$ cat config.mk
export PLATFORM = ihp-sg13g2
export DESIGN_NAME = imem_dmem_arbiter
export DESIGN_NICKNAME = d
export VERILOG_FILES = /design/src/rtl/imem_dmem_arbiter.sv
export SDC_FILE = /design/constraint.sdc
export NUM_CORES = 1
export LEC_CHECK = 0
export BUFFER_PORTS_ARGS = -buffer_cell sg13g2_buf_4
export CAP_MARGIN = 40
export CORE_UTILIZATION = 49
export DETAILED_ROUTE_END_ITERATION = 8
export PLACE_DENSITY = 0.89
export SYNTH_ARGS = -nofsm -noshare
export SYNTH_HDL_FRONTEND = slang
export SYNTH_SLANG_ARGS = --single-unit
$ cat constraint.sdc
create_clock -name clk -period 1.4 [get_ports clk]
set_input_delay 0.14 -clock clk [delete_from_list [all_inputs] [get_ports clk]]
set_output_delay 0.14 -clock clk [all_outputs]
set_load 0.05 [all_outputs]
$ cat src/rtl/imem_dmem_arbiter.sv
// Shares one memory port between instruction fetch and load/store requesters.
// One transaction in flight; data has priority, IF is forced after STARVE_MAX D grants.
`timescale 1ns/1ps
module imem_dmem_arbiter #(
    parameter int ADDR_W     = 32,
    parameter int DATA_W     = 32,
    parameter int STARVE_MAX = 4
) (
    input  logic                clk,
    input  logic                rst_n,
    input  logic                if_req_valid,
    input  logic [ADDR_W-1:0]   if_req_addr,
    output logic                if_req_ready,
    output logic                if_rsp_valid,
    output logic [DATA_W-1:0]   if_rsp_rdata,
    input  logic                d_req_valid,
    input  logic                d_req_we,
    input  logic [ADDR_W-1:0]   d_req_addr,
    input  logic [DATA_W-1:0]   d_req_wdata,
    input  logic [DATA_W/8-1:0] d_req_wstrb,
    output logic                d_req_ready,
    output logic                d_rsp_valid,
    output logic [DATA_W-1:0]   d_rsp_rdata,
    output logic                mem_req_valid,
    input  logic                mem_req_ready,
    output logic                mem_req_we,
    output logic [ADDR_W-1:0]   mem_req_addr,
    output logic [DATA_W-1:0]   mem_req_wdata,
    output logic [DATA_W/8-1:0] mem_req_wstrb,
    input  logic                mem_rsp_valid,
    input  logic [DATA_W-1:0]   mem_rsp_rdata,
    output logic                busy,
    output logic                grant_owner
);
    localparam int SW = DATA_W / 8;

    typedef enum logic [1:0] {IDLE, ISSUE, WAIT} state_e;

    state_e            state_q, state_d;
    logic [3:0]        starve_q, starve_d;
    logic              owner_q;
    logic              we_q;
    logic [ADDR_W-1:0] addr_q;
    logic [DATA_W-1:0] wdata_q;
    logic [SW-1:0]     wstrb_q;
    logic              if_rsp_valid_q, d_rsp_valid_q;
    logic [DATA_W-1:0] if_rdata_q, d_rdata_q;
    logic              sel_d, sel_if, idle;

    assign idle = (state_q == IDLE);

    // IF wins a contested cycle only once the starvation count saturates
    always_comb begin
        sel_d  = d_req_valid && !(if_req_valid && starve_q == 4'(STARVE_MAX));
        sel_if = if_req_valid && !sel_d;
    end

    always_comb begin
        starve_d = starve_q;
        if (idle && sel_if) begin
            starve_d = '0;
        end else if (idle && sel_d && if_req_valid
                     && starve_q != 4'(STARVE_MAX)) begin
            starve_d = starve_q + 4'd1;
        end
    end

    always_ff @(posedge clk or negedge rst_n) begin
        if (!rst_n) begin
            state_q  <= IDLE;
            starve_q <= '0;
        end else begin
            state_q  <= state_d;
            starve_q <= starve_d;
        end
    end

    always_comb begin
        state_d = state_q;
        unique case (state_q)
            IDLE:    if (sel_if || sel_d) state_d = ISSUE;
            ISSUE:   if (mem_req_ready) state_d = WAIT;
            WAIT:    if (mem_rsp_valid) state_d = IDLE;
            default: state_d = IDLE;
        endcase
    end

    always_comb begin
        if_req_ready  = 1'b0;
        d_req_ready   = 1'b0;
        mem_req_valid = 1'b0;
        unique case (state_q)
            IDLE: begin
                if_req_ready = rst_n && sel_if;
                d_req_ready  = rst_n && sel_d;
            end
            ISSUE:   mem_req_valid = 1'b1;
            default: ;
        endcase
    end

    always_ff @(posedge clk or negedge rst_n) begin
        if (!rst_n) begin
            owner_q        <= 1'b0;
            we_q           <= 1'b0;
            addr_q         <= '0;
            wdata_q        <= '0;
            wstrb_q        <= '0;
            if_rsp_valid_q <= 1'b0;
            d_rsp_valid_q  <= 1'b0;
            if_rdata_q     <= '0;
            d_rdata_q      <= '0;
        end else begin
            if_rsp_valid_q <= 1'b0;
            d_rsp_valid_q  <= 1'b0;
            if (idle && sel_d) begin
                owner_q <= 1'b1;
                we_q    <= d_req_we;
                addr_q  <= d_req_addr;
                wdata_q <= d_req_wdata;
                wstrb_q <= d_req_wstrb;
            end else if (idle && sel_if) begin
                owner_q <= 1'b0;
                we_q    <= 1'b0;
                addr_q  <= if_req_addr;
                wdata_q <= '0;
                wstrb_q <= '0;
            end
            if (state_q == WAIT && mem_rsp_valid) begin
                if (owner_q) begin
                    d_rsp_valid_q <= 1'b1;
                    d_rdata_q     <= we_q ? '0 : mem_rsp_rdata;
                end else begin
                    if_rsp_valid_q <= 1'b1;
                    if_rdata_q     <= mem_rsp_rdata;
                end
            end
        end
    end

    assign if_rsp_valid  = if_rsp_valid_q;
    assign if_rsp_rdata  = if_rdata_q;
    assign d_rsp_valid   = d_rsp_valid_q;
    assign d_rsp_rdata   = d_rdata_q;
    assign mem_req_we    = we_q;
    assign mem_req_addr  = addr_q;
    assign mem_req_wdata = wdata_q;
    assign mem_req_wstrb = wstrb_q;
    assign busy          = !idle;
    assign grant_owner   = owner_q;
endmodule
==> results of run 1 <==
## layout make-up
type / instances / share of cell area
clock buffers: 49 / 0.0785
clock inverters: 14 / 0.00398
inverters: 106 / 0.0301
multi-input cells: 311 / 0.163
flip-flops and latches: 142 / 0.364
repair buffers: 495 / 0.360
## sequential cells by signal, summed over array words and instances, names as in the netlist
signal and cells:
state_q 2, if_rsp_valid 1, mem_req_wstrb 4, if_rsp_rdata 32, d_rsp_rdata 32, grant_owner 1
starve_q 4, mem_req_addr 32, d_rsp_valid 1, mem_req_we 1, mem_req_wdata 32
## layout by cell type (no fill, tap or decap), drive strengths merged, types with 2 or more instances in the layout
cell type    instances
buf                410
dfrbpq             142
dlygate4sd3        134
inv                120
o21ai               74
nand2               74
nor2                38
nand2b              34
mux2                33
a221oi              32
nor2b                6
nand3                4
and2                 4
nor3                 3
a21oi                3
nand4                2
## stage by stage
stage / util / worst slack, ns / instance area, um2
after global placement: 0.689 / 0.248 / 15300
after detailed placement: 0.689 / 0.183 / 15300
after CTS: 0.860 / 0.0216 / 19100
final: 0.862 / 0.0510 / 19200
after floorplan: - / 0.286 / 11200
after global routing: 0.862 / -0.00152 / 19200
## timing repair
| item | 4_1_cts | 5_1_grt |
|---|---|---|
| setup buffers | 3 | 5 |
| endpoints found under the hold margin | 134 | 0 |
| hold buffers | 134 | 0 |
| pin swaps | 3 | 3 |
| gates cloned | 0 | 0 |
| gates resized for setup | 1 | 8 |
| endpoints found under the setup margin | 1 | 15 |
## worst paths after layout
| check | cells after the start | end | slack [ns] | from |
|---|---|---|---|---|
| hold / removal | 3 | state_q[1] | 0.04 | mem_rsp_valid |
| setup / recovery | 5 | d_req_ready | 0.05 | state_q[1] |
| setup reg to reg | 6 | mem_req_addr[4] | 0.07 | state_q[1] |
| min in group asynchronous | 2 | d_rsp_rdata[6] | 0.15 | rst_n |
| hold reg to reg | 2 | mem_req_wdata[25] | 0.28 | mem_req_wdata[25] |
| max in group asynchronous | 4 | if_rsp_rdata[14] | 0.84 | rst_n |
## synthesized netlist by cell type, drive strengths merged, types with 3 or more instances
| library cell | n |
|---|---|
| buf | 39 |
| dfrbpq | 142 |
| a21oi | 3 |
| nand3 | 4 |
| mux2 | 33 |
| inv | 106 |
| nor2 | 38 |
| nor2b | 6 |
| and2 | 4 |
| nand2 | 74 |
| nor3 | 3 |
| nand2b | 34 |
| o21ai | 74 |
| a221oi | 32 |
## critical path: cells and delay by family (launching register included)
family	cells	cell delay (ns)
buf+inv	2	0.24
flops	1	0.21
simple gates	3	0.39
## cell families (layout without fill, tap and decap cells)
| kind of cell | count (synthesis) | count (layout) | share of synthesized area |
|---|---|---|---|
| AND/OR/NAND/NOR | 167 | 167 | 0.120 |
| buffers and inverters | 145 | 664 | 0.0978 |
| flip-flops | 142 | 142 | 0.623 |
| AO/OA/AOI/OAI | 111 | 111 | 0.106 |
| multiplexers | 33 | 33 | 0.0536 |
## where the power goes
part | internal (W) | total, W | switching [W]
Sequential | 0.00803 | 0.00888 | 0.000847
Combinational | 0.00307 | 0.00818 | 0.00511
Clock | 0.00341 | 0.00495 | 0.00154
## layer usage
layer | part of all wire | global-route usage
Metal2 | 0.54 | 0.393
Metal5 | 0 | 0
Metal3 | 0.39 | 0.199
Metal4 | 0.072 | 0.0172
==> impl_metrics.json, run 1 <==
{
  "status": "finished, violations left",
  "failed_checks": "max-fanout violations",
  "area_delta_synth_final_pct": 71.4,
  "power_w": 0.0220,
  "dp_cells": 912,
  "period_minus_slack_ns": 1.35,
  "grt_pass1_wl_um": 55800,
  "io_pins": 279,
  "grt_remaining_overflow": 0,
  "die_area_um2": 34600,
  "routed_wl_um": 38400,
  "crit_type": "reg -> out",
  "port_buffers": 278,
  "wl_per_cell_um": 34.4,
  "numCtsBuffers": 49,
  "drv_fanout": 1,
  "period_share": 0.964,
  "crit_chain": "nor2_2 -> and3_2 -> buf_4 -> and2_1 -> buf_4",
  "start_kind": "flip-flop",
  "yosysUniqueCellTypes": 26,
  "worstMarginPinSlew_ns": 0.328,
  "seq_area_um2": 6970,
  "gp_congestion": 0.596,
  "synth_ff_type": "dfrbpq_1",
  "yosys-top-cells-area": "dfrbpq_1 62%, o21ai_1 6.0%, mux2_1 5.4%",
  "yosysWarnings": 1,
  "postRouteAntennaNets": 0,
  "synth_top_area_cell": "dfrbpq_1",
  "row_count": 39,
  "synth_seq_area_share": 0.623,
  "relSlewSlack": 0.869,
  "fillers": 618,
  "dieWidth_um": 186,
  "first_global_vias": 6763,
  "nets": 1244,
  "path_max_fanout": 6,
  "synthCells": 598,
  "dr.first_iter.drc_count": 569,
  "wl_metal3_um": 15000,
  "antenna_cells": 0,
  "clk_pin_slew_ns": 0.03,
  "routedLengthmetal2_um": 20700,
  "drc_errors": 0,
  "synth.top_cell.area_share": 0.623,
  "slowest_delay_ns": 0.21,
  "fin_cells": 1117,
  "well_tap_count": 0,
  "avgSynthCellArea_um2": 18.7,
  "grt_antenna_before_repair": 0,
  "core_area_um2": 22200,
  "tritoncts_num_sinks": 142,
  "maxCapViolCount": 0,
  "multi_input_area_um2": 3120,
  "vias": 6648,
  "clock_skew_ns": 0.00539,
  "ys_ff_latch": 142,
  "start_util": 0.503,
  "clock_path_buffers": 3,
  "ir_worst_vdd_mv": 11.8,
  "dr_wl_metal4_um": 2760,
  "place_hpwl_um": 22700,
  "drv_slew": 0,
  "cp-end-kind": "output port",
  "final_layout_size_suffix_gt1_frac": 0.321,
  "powerDensity_nw_per_um2": 1150,
  "p_leak_nw": 441,
  "viasPerCell": 5.95,
  "min_path_type": "in -> reg",
  "dr.pass1.iters": 4,
  "worstPathRequired_ns": 1.26,
  "grt_max_degree": 17,
  "fin_setup_tns_ns": 0,
  "hold_slack_ns": 0.0374,
  "clk_root_buffer_cell": "buf_8",
  "hold_viol": 0,
  "critical_path.slowest_cell": "dfrbpq_2",
  "setup_violations": 0,
  "synth.cell_area_um2": 11200,
  "cts_tree": "built",
  "crit_arrival_ns": 1.21,
  "syn_nets": 737,
  "grt_usage": 0.147,
  "crit_top_cell": "buf_4",
  "die_h_um": 186,
  "fmax_mhz": 741,
  "ctsHtreeMaxLevel": 5,
  "clock_latency_ns": 0.36
}
(Power assumes the default switching activity.)
==> run 2, diff against run 1 <==
- CORE_UTILIZATION: 49 -> 53
- HOLD_SLACK_MARGIN: default -> 0.08
- PLACE_DENSITY: 0.89 -> 0.95
- clock period: 1.4 -> 1.7 ns (I/O delays scaled with it)
==> impl_metrics.json, run 2 (synthesis results as in run 1) <==
{
  "status": "finished, violations left",
  "failed_checks": "max-fanout violations, negative setup slack",
  "area_delta_synth_final_pct": 71.3,
  "layout_common_cells": "279 x buf_4, 141 x dfrbpq_1, 136 x dlygate4sd3_1",
  "clock_path_buffers": 3,
  "r2r_cells": 7,
  "grt_usage": 0.174,
  "drv_slew": 0,
  "postLayoutSetupSlackWorst_ns": -0.0195,
  "reg2reg_from": "starve_q[2]",
  "grt_remaining_overflow": 0,
  "hold_depth": 3,
  "dp_cells": 911,
  "postRouteAntennaNets": 0,
  "die_h_um": 180,
  "port_buffers": 278,
  "cts_tree": "built",
  "clk_pin_slew_ns": 0.03,
  "gp_congestion": 0.592,
  "finalInstanceArea_um2": 19100,
  "fin_setup_tns_ns": -0.0281,
  "nets": 1247,
  "core_area_um2": 20800,
  "antenna_cells": 0,
  "place_hpwl_um": 22900,
  "use_metal4": 0.0288,
  "period_share": 1.01,
  "crit_chain": "nor2b_2 -> nand3_1 -> and3_2 -> buf_1 -> buf_1 -> a221oi_1 -> dlygate4sd3_1",
  "use_metal3": 0.225,
  "fin_cells": 1120,
  "grtUsagemetal2": 0.477,
  "slowest_delay_ns": 0.43,
  "rr_endpoint": "mem_req_addr[1]",
  "vias": 7291,
  "grt_antenna_before_repair": 0,
  "relSlewSlack": 0.848,
  "wl_per_cell_um": 39.7,
  "worstHoldEndpoint": "grant_owner",
  "viasPerCell": 6.51,
  "ir_worst_vdd_mv": 12.9,
  "start_kind": "flip-flop",
  "fmax_mhz": 582,
  "drv_fanout": 1,
  "tritoncts_num_sinks": 142,
  "worstMarginPinSlew_ns": 0.381,
  "min_path_type": "in -> reg",
  "hp-start": "d_req_valid",
  "numCtsBuffers": 49,
  "first_global_vias": 7107,
  "hold_slack_ns": 0.131,
  "dr.first_iter.drc_count": 839,
  "cp-end-kind": "flip-flop",
  "crit_type": "reg -> reg",
  "r2r_setup_slack_ns": -0.02,
  "dieWidth_um": 180,
  "routed_wl_um": 44500,
  "setup_violations": 2,
  "crit_arrival_ns": 1.97,
  "period_minus_slack_ns": 1.72,
  "clock_latency_ns": 0.37,
  "grt_pass1_wl_um": 62400,
  "dr.pass1.iters": 4,
  "powerDensity_nw_per_um2": 990,
  "io_pins": 279,
  "ctsHtreeMaxLevel": 5,
  "start_util": 0.538,
  "final_layout_size_suffix_gt1_frac": 0.308,
  "worstPathRequired_ns": 1.95,
  "critical_path.slowest_cell": "dlygate4sd3_1",
  "p_leak_nw": 364,
  "layout_commonest_cell": "buf_4",
  "grt_max_degree": 17,
  "die_area_um2": 32500,
  "row_count": 38,
  "drc_errors": 0,
  "hold_viol": 0,
  "crit_top_cell": "buf_1",
  "grt_busiest_layer": "Metal2",
  "dpl_cell_area_um2": 15200,
  "clock_skew_ns": 0.00765,
  "maxCapViolCount": 0,
  "clk_root_buffer_cell": "buf_8",
  "path_max_fanout": 6,
  "well_tap_count": 0
}
-- run 2: cell types whose count changed in the layout (fill, tap and decap cells not counted) --
| cell | change |
|---|---|
| buf_1 | +9 |
| buf_2 | -4 |
| buf_4 | -4 |
| buf_8 | -1 |
| dfrbpq_1 | +5 |
| dfrbpq_2 | -5 |
| dlygate4sd2_1 | +1 |
| dlygate4sd3_1 | +2 |
| nor2b_1 | -1 |
| nor2b_2 | +1 |
-- run 2: power by group --
group | switching (W) | internal [W]
registers | 0.000809 | 0.00661
logic | 0.00447 | 0.00285
clock network | 0.00140 | 0.00282
-- run 2: worst max-delay path, delay by kind of cell, from the launching register on --
family,cells,cell delay (ns)
compound gates,1,0.25
buf+inv,3,0.69
flops,1,0.23
simple gates,3,0.44
-- run 2: worst max-delay path by stage --
stage                           start                to  slack, ns  cells after the start
after floorplan            state_q[0]      if_req_ready       0.56                      6
after global placement    starve_q[2]  mem_req_addr[27]       0.51                      6
after global routing      starve_q[2]   mem_req_addr[9]      -0.08                      7
after CTS                 starve_q[2]   mem_req_addr[9]       0.02                      7
after detailed placement  starve_q[2]  mem_req_addr[31]       0.38                      6
final                     starve_q[2]   mem_req_addr[1]      -0.02                      7
-- run 2: what timing repair did --
action,4_1_cts,5_1_grt
resized for setup,0,7
setup buffers,0,9
hold buffers,137,0
setup endpoints to repair,0,17
endpoints found under the hold margin,135,0
-- run 2: area by class of cell --
cell class | instances | area (um2)
flip-flops and latches | 142 | 6960
clock buffers | 49 | 1500
clock inverters | 14 | 76.2
multi-input cells | 311 | 3130
inverters | 106 | 577
fillers | 420 | 1610
repair buffers | 498 | 6900
-- run 2: metrics by stage --
step                      total power, W   util  setup WS (ns)
after floorplan                   0.0110      -          0.556
after global placement            0.0132  0.735          0.505
after detailed placement          0.0134  0.735          0.384
after CTS                         0.0182  0.919         0.0246
after global routing              0.0194  0.922        -0.0769
final                             0.0189  0.922        -0.0195
-- run 2: routing by layer --
layer   wire length (um)  part of all wire  up-vias
Metal1                 -                 -     3074
Metal2             22700              0.51     3592
Metal3             16700              0.37      615
Metal4              5090              0.11       10
Metal5                60            0.0013        -
==> run 3, diff against run 2 <==
- CELL_PAD_IN_SITES_DETAIL_PLACEMENT: default -> 1
- CELL_PAD_IN_SITES_GLOBAL_PLACEMENT: default -> 2
- CORE_UTILIZATION: 53 -> 34
==> impl_metrics.json, run 3 (synthesis results as in run 1) <==
{
  "viasPerCell": 5.49,
  "place_hpwl_um": 24800,
  "powerDensity_nw_per_um2": 967,
  "core_area_um2": 32100,
  "start_kind": "flip-flop",
  "final_layout_size_suffix_gt1_frac": 0.320,
  "routed_wl_um": 37900,
  "dp_cells": 912,
  "vias": 6135,
  "grt_pass1_wl_um": 55900,
  "cts_tree": "built",
  "grt_antenna_before_repair": 0,
  "tritoncts_num_sinks": 142,
  "failed_checks": "max-fanout violations",
  "min_path_type": "in -> reg",
  "antenna_cells": 0,
  "dr.first_iter.drc_count": 250,
  "seqPwrFrac": 0.393,
  "switching_share": 0.332,
  "setup_violations": 0,
  "die_h_um": 216,
  "period_minus_slack_ns": 1.64,
  "row_count": 47,
  "grt_remaining_overflow": 0,
  "power_w": 0.0185,
  "layout_common_cells": "278 x buf_4, 141 x dfrbpq_1, 137 x dlygate4sd3_1",
  "period_share": 0.966,
  "clk_root_buffer_cell": "buf_8",
  "fmax_mhz": 609,
  "path_max_fanout": 8,
  "p_int_w": 0.0124,
  "worstMarginPinSlew_ns": 0.470,
  "clk_pin_slew_ns": 0.03,
  "clock_latency_ns": 0.37,
  "cp-end-kind": "flip-flop",
  "layout_commonest_cell": "buf_4",
  "drv_slew": 0,
  "port_buffers": 278,
  "relSlewSlack": 0.812,
  "clock_skew_ns": 0.00669,
  "postRouteAntennaNets": 0,
  "dr.pass1.iters": 6,
  "crit_type": "reg -> reg",
  "area_delta_synth_final_pct": 71.4,
  "ctsHtreeMaxLevel": 5,
  "first_global_vias": 6709,
  "numCtsBuffers": 49,
  "dieWidth_um": 216,
  "ir_worst_vdd_mv": 16.6,
  "grt_usage": 0.107,
  "die_area_um2": 46800,
  "fin_cells": 1117,
  "wl_per_cell_um": 33.9,
  "start_util": 0.348,
  "clkPwrFrac": 0.220,
  "drv_fanout": 1,
  "power_frac_comb": 0.386,
  "nets": 1244,
  "io_pins": 279,
  "status": "finished, violations left",
  "clock_path_buffers": 3,
  "p_leak_nw": 906,
  "well_tap_count": 0,
  "drc_errors": 0,
  "gp_congestion": 0.599,
  "worstPathRequired_ns": 1.95,
  "crit_arrival_ns": 1.89,
  "maxCapViolCount": 0,
  "power.switching_w": 0.00616,
  "grt_max_degree": 17,
  "fin_setup_tns_ns": 0,
  "hold_viol": 0,
  "final_core_util": 0.596
}
run 3: changes by cell type in the layout (fill, tap and decap cells not counted):
cell,previous run,this run
buf_1,73,58
buf_2,9,21
buf_4,279,278
buf_8,33,34
dlygate4sd2_1,1,0
dlygate4sd3_1,136,137
run 3: layout make-up:
| type | count | area, um2 |
|---|---|---|
| clock inverter | 14 | 76.2 |
| timing repair buffer | 495 | 6910 |
| inverter | 106 | 577 |
| fill | 1972 | 13000 |
| sequential | 142 | 6960 |
| clock buffer | 49 | 1500 |
| multi-input combinational | 311 | 3130 |
run 3: path summary, 6_finish.rpt:
path	from	endpoint	slack [ns]	depth (start not counted)
worst max-delay path	starve_q[1]	mem_req_addr[10]	0.06	7
worst min-delay path	if_req_valid	starve_q[3]	0.12	4
worst max register to register	starve_q[1]	mem_req_addr[10]	0.06	7
worst min register to register	mem_req_wdata[29]	mem_req_wdata[29]	0.28	2
max in group asynchronous	rst_n	mem_req_addr[3]	1.09	4
min in group asynchronous	rst_n	mem_req_wdata[19]	0.19	2
run 3: critical path: stages (launching register included):
cell	delay [ns]
dfrbpq_1	0.22
nor2_2	0.11
nand3_1	0.15
and3_2	0.15
buf_1	0.09
buf_1	0.16
a221oi_1	0.21
dlygate4sd3_1	0.43
run 3: timing repair:
item | 4_1_cts | 5_1_grt
gates resized for setup | 0 | 8
endpoints found under the hold margin | 136 | 0
hold buffers | 137 | 0
setup endpoints to repair | 0 | 20
setup buffers | 0 | 5
run 3: power by group through the flow:
stage,registers (W),logic (W),clock network [W]
4_1_cts,0.00724,0.00700,0.00409
2_1_floorplan,0.00938,0.00157,0
6_report,0.00729,0.00716,0.00408
3_5_place_dp,0.00724,0.00630,0
5_1_grt,0.00740,0.00750,0.00429
3_3_place_gp,0.00722,0.00618,0
run 3: through the flow:
stage          hold WS, ns  setup WS (ns)  area (um2)
2_1_floorplan        0.267          0.556       11200
3_5_place_dp         0.278          0.369       15300
4_1_cts              0.111         0.0152       19100
5_1_grt              0.115        -0.0169       19200
3_3_place_gp         0.274          0.412       15300
6_report             0.116         0.0572       19200
run 3: routing by layer:
metal | GRT usage | wire length, um
Metal2 | 0.280 | 21200
Metal3 | 0.157 | 15900
Metal4 | 0.00280 | 826
Metal5 | 0 | 0
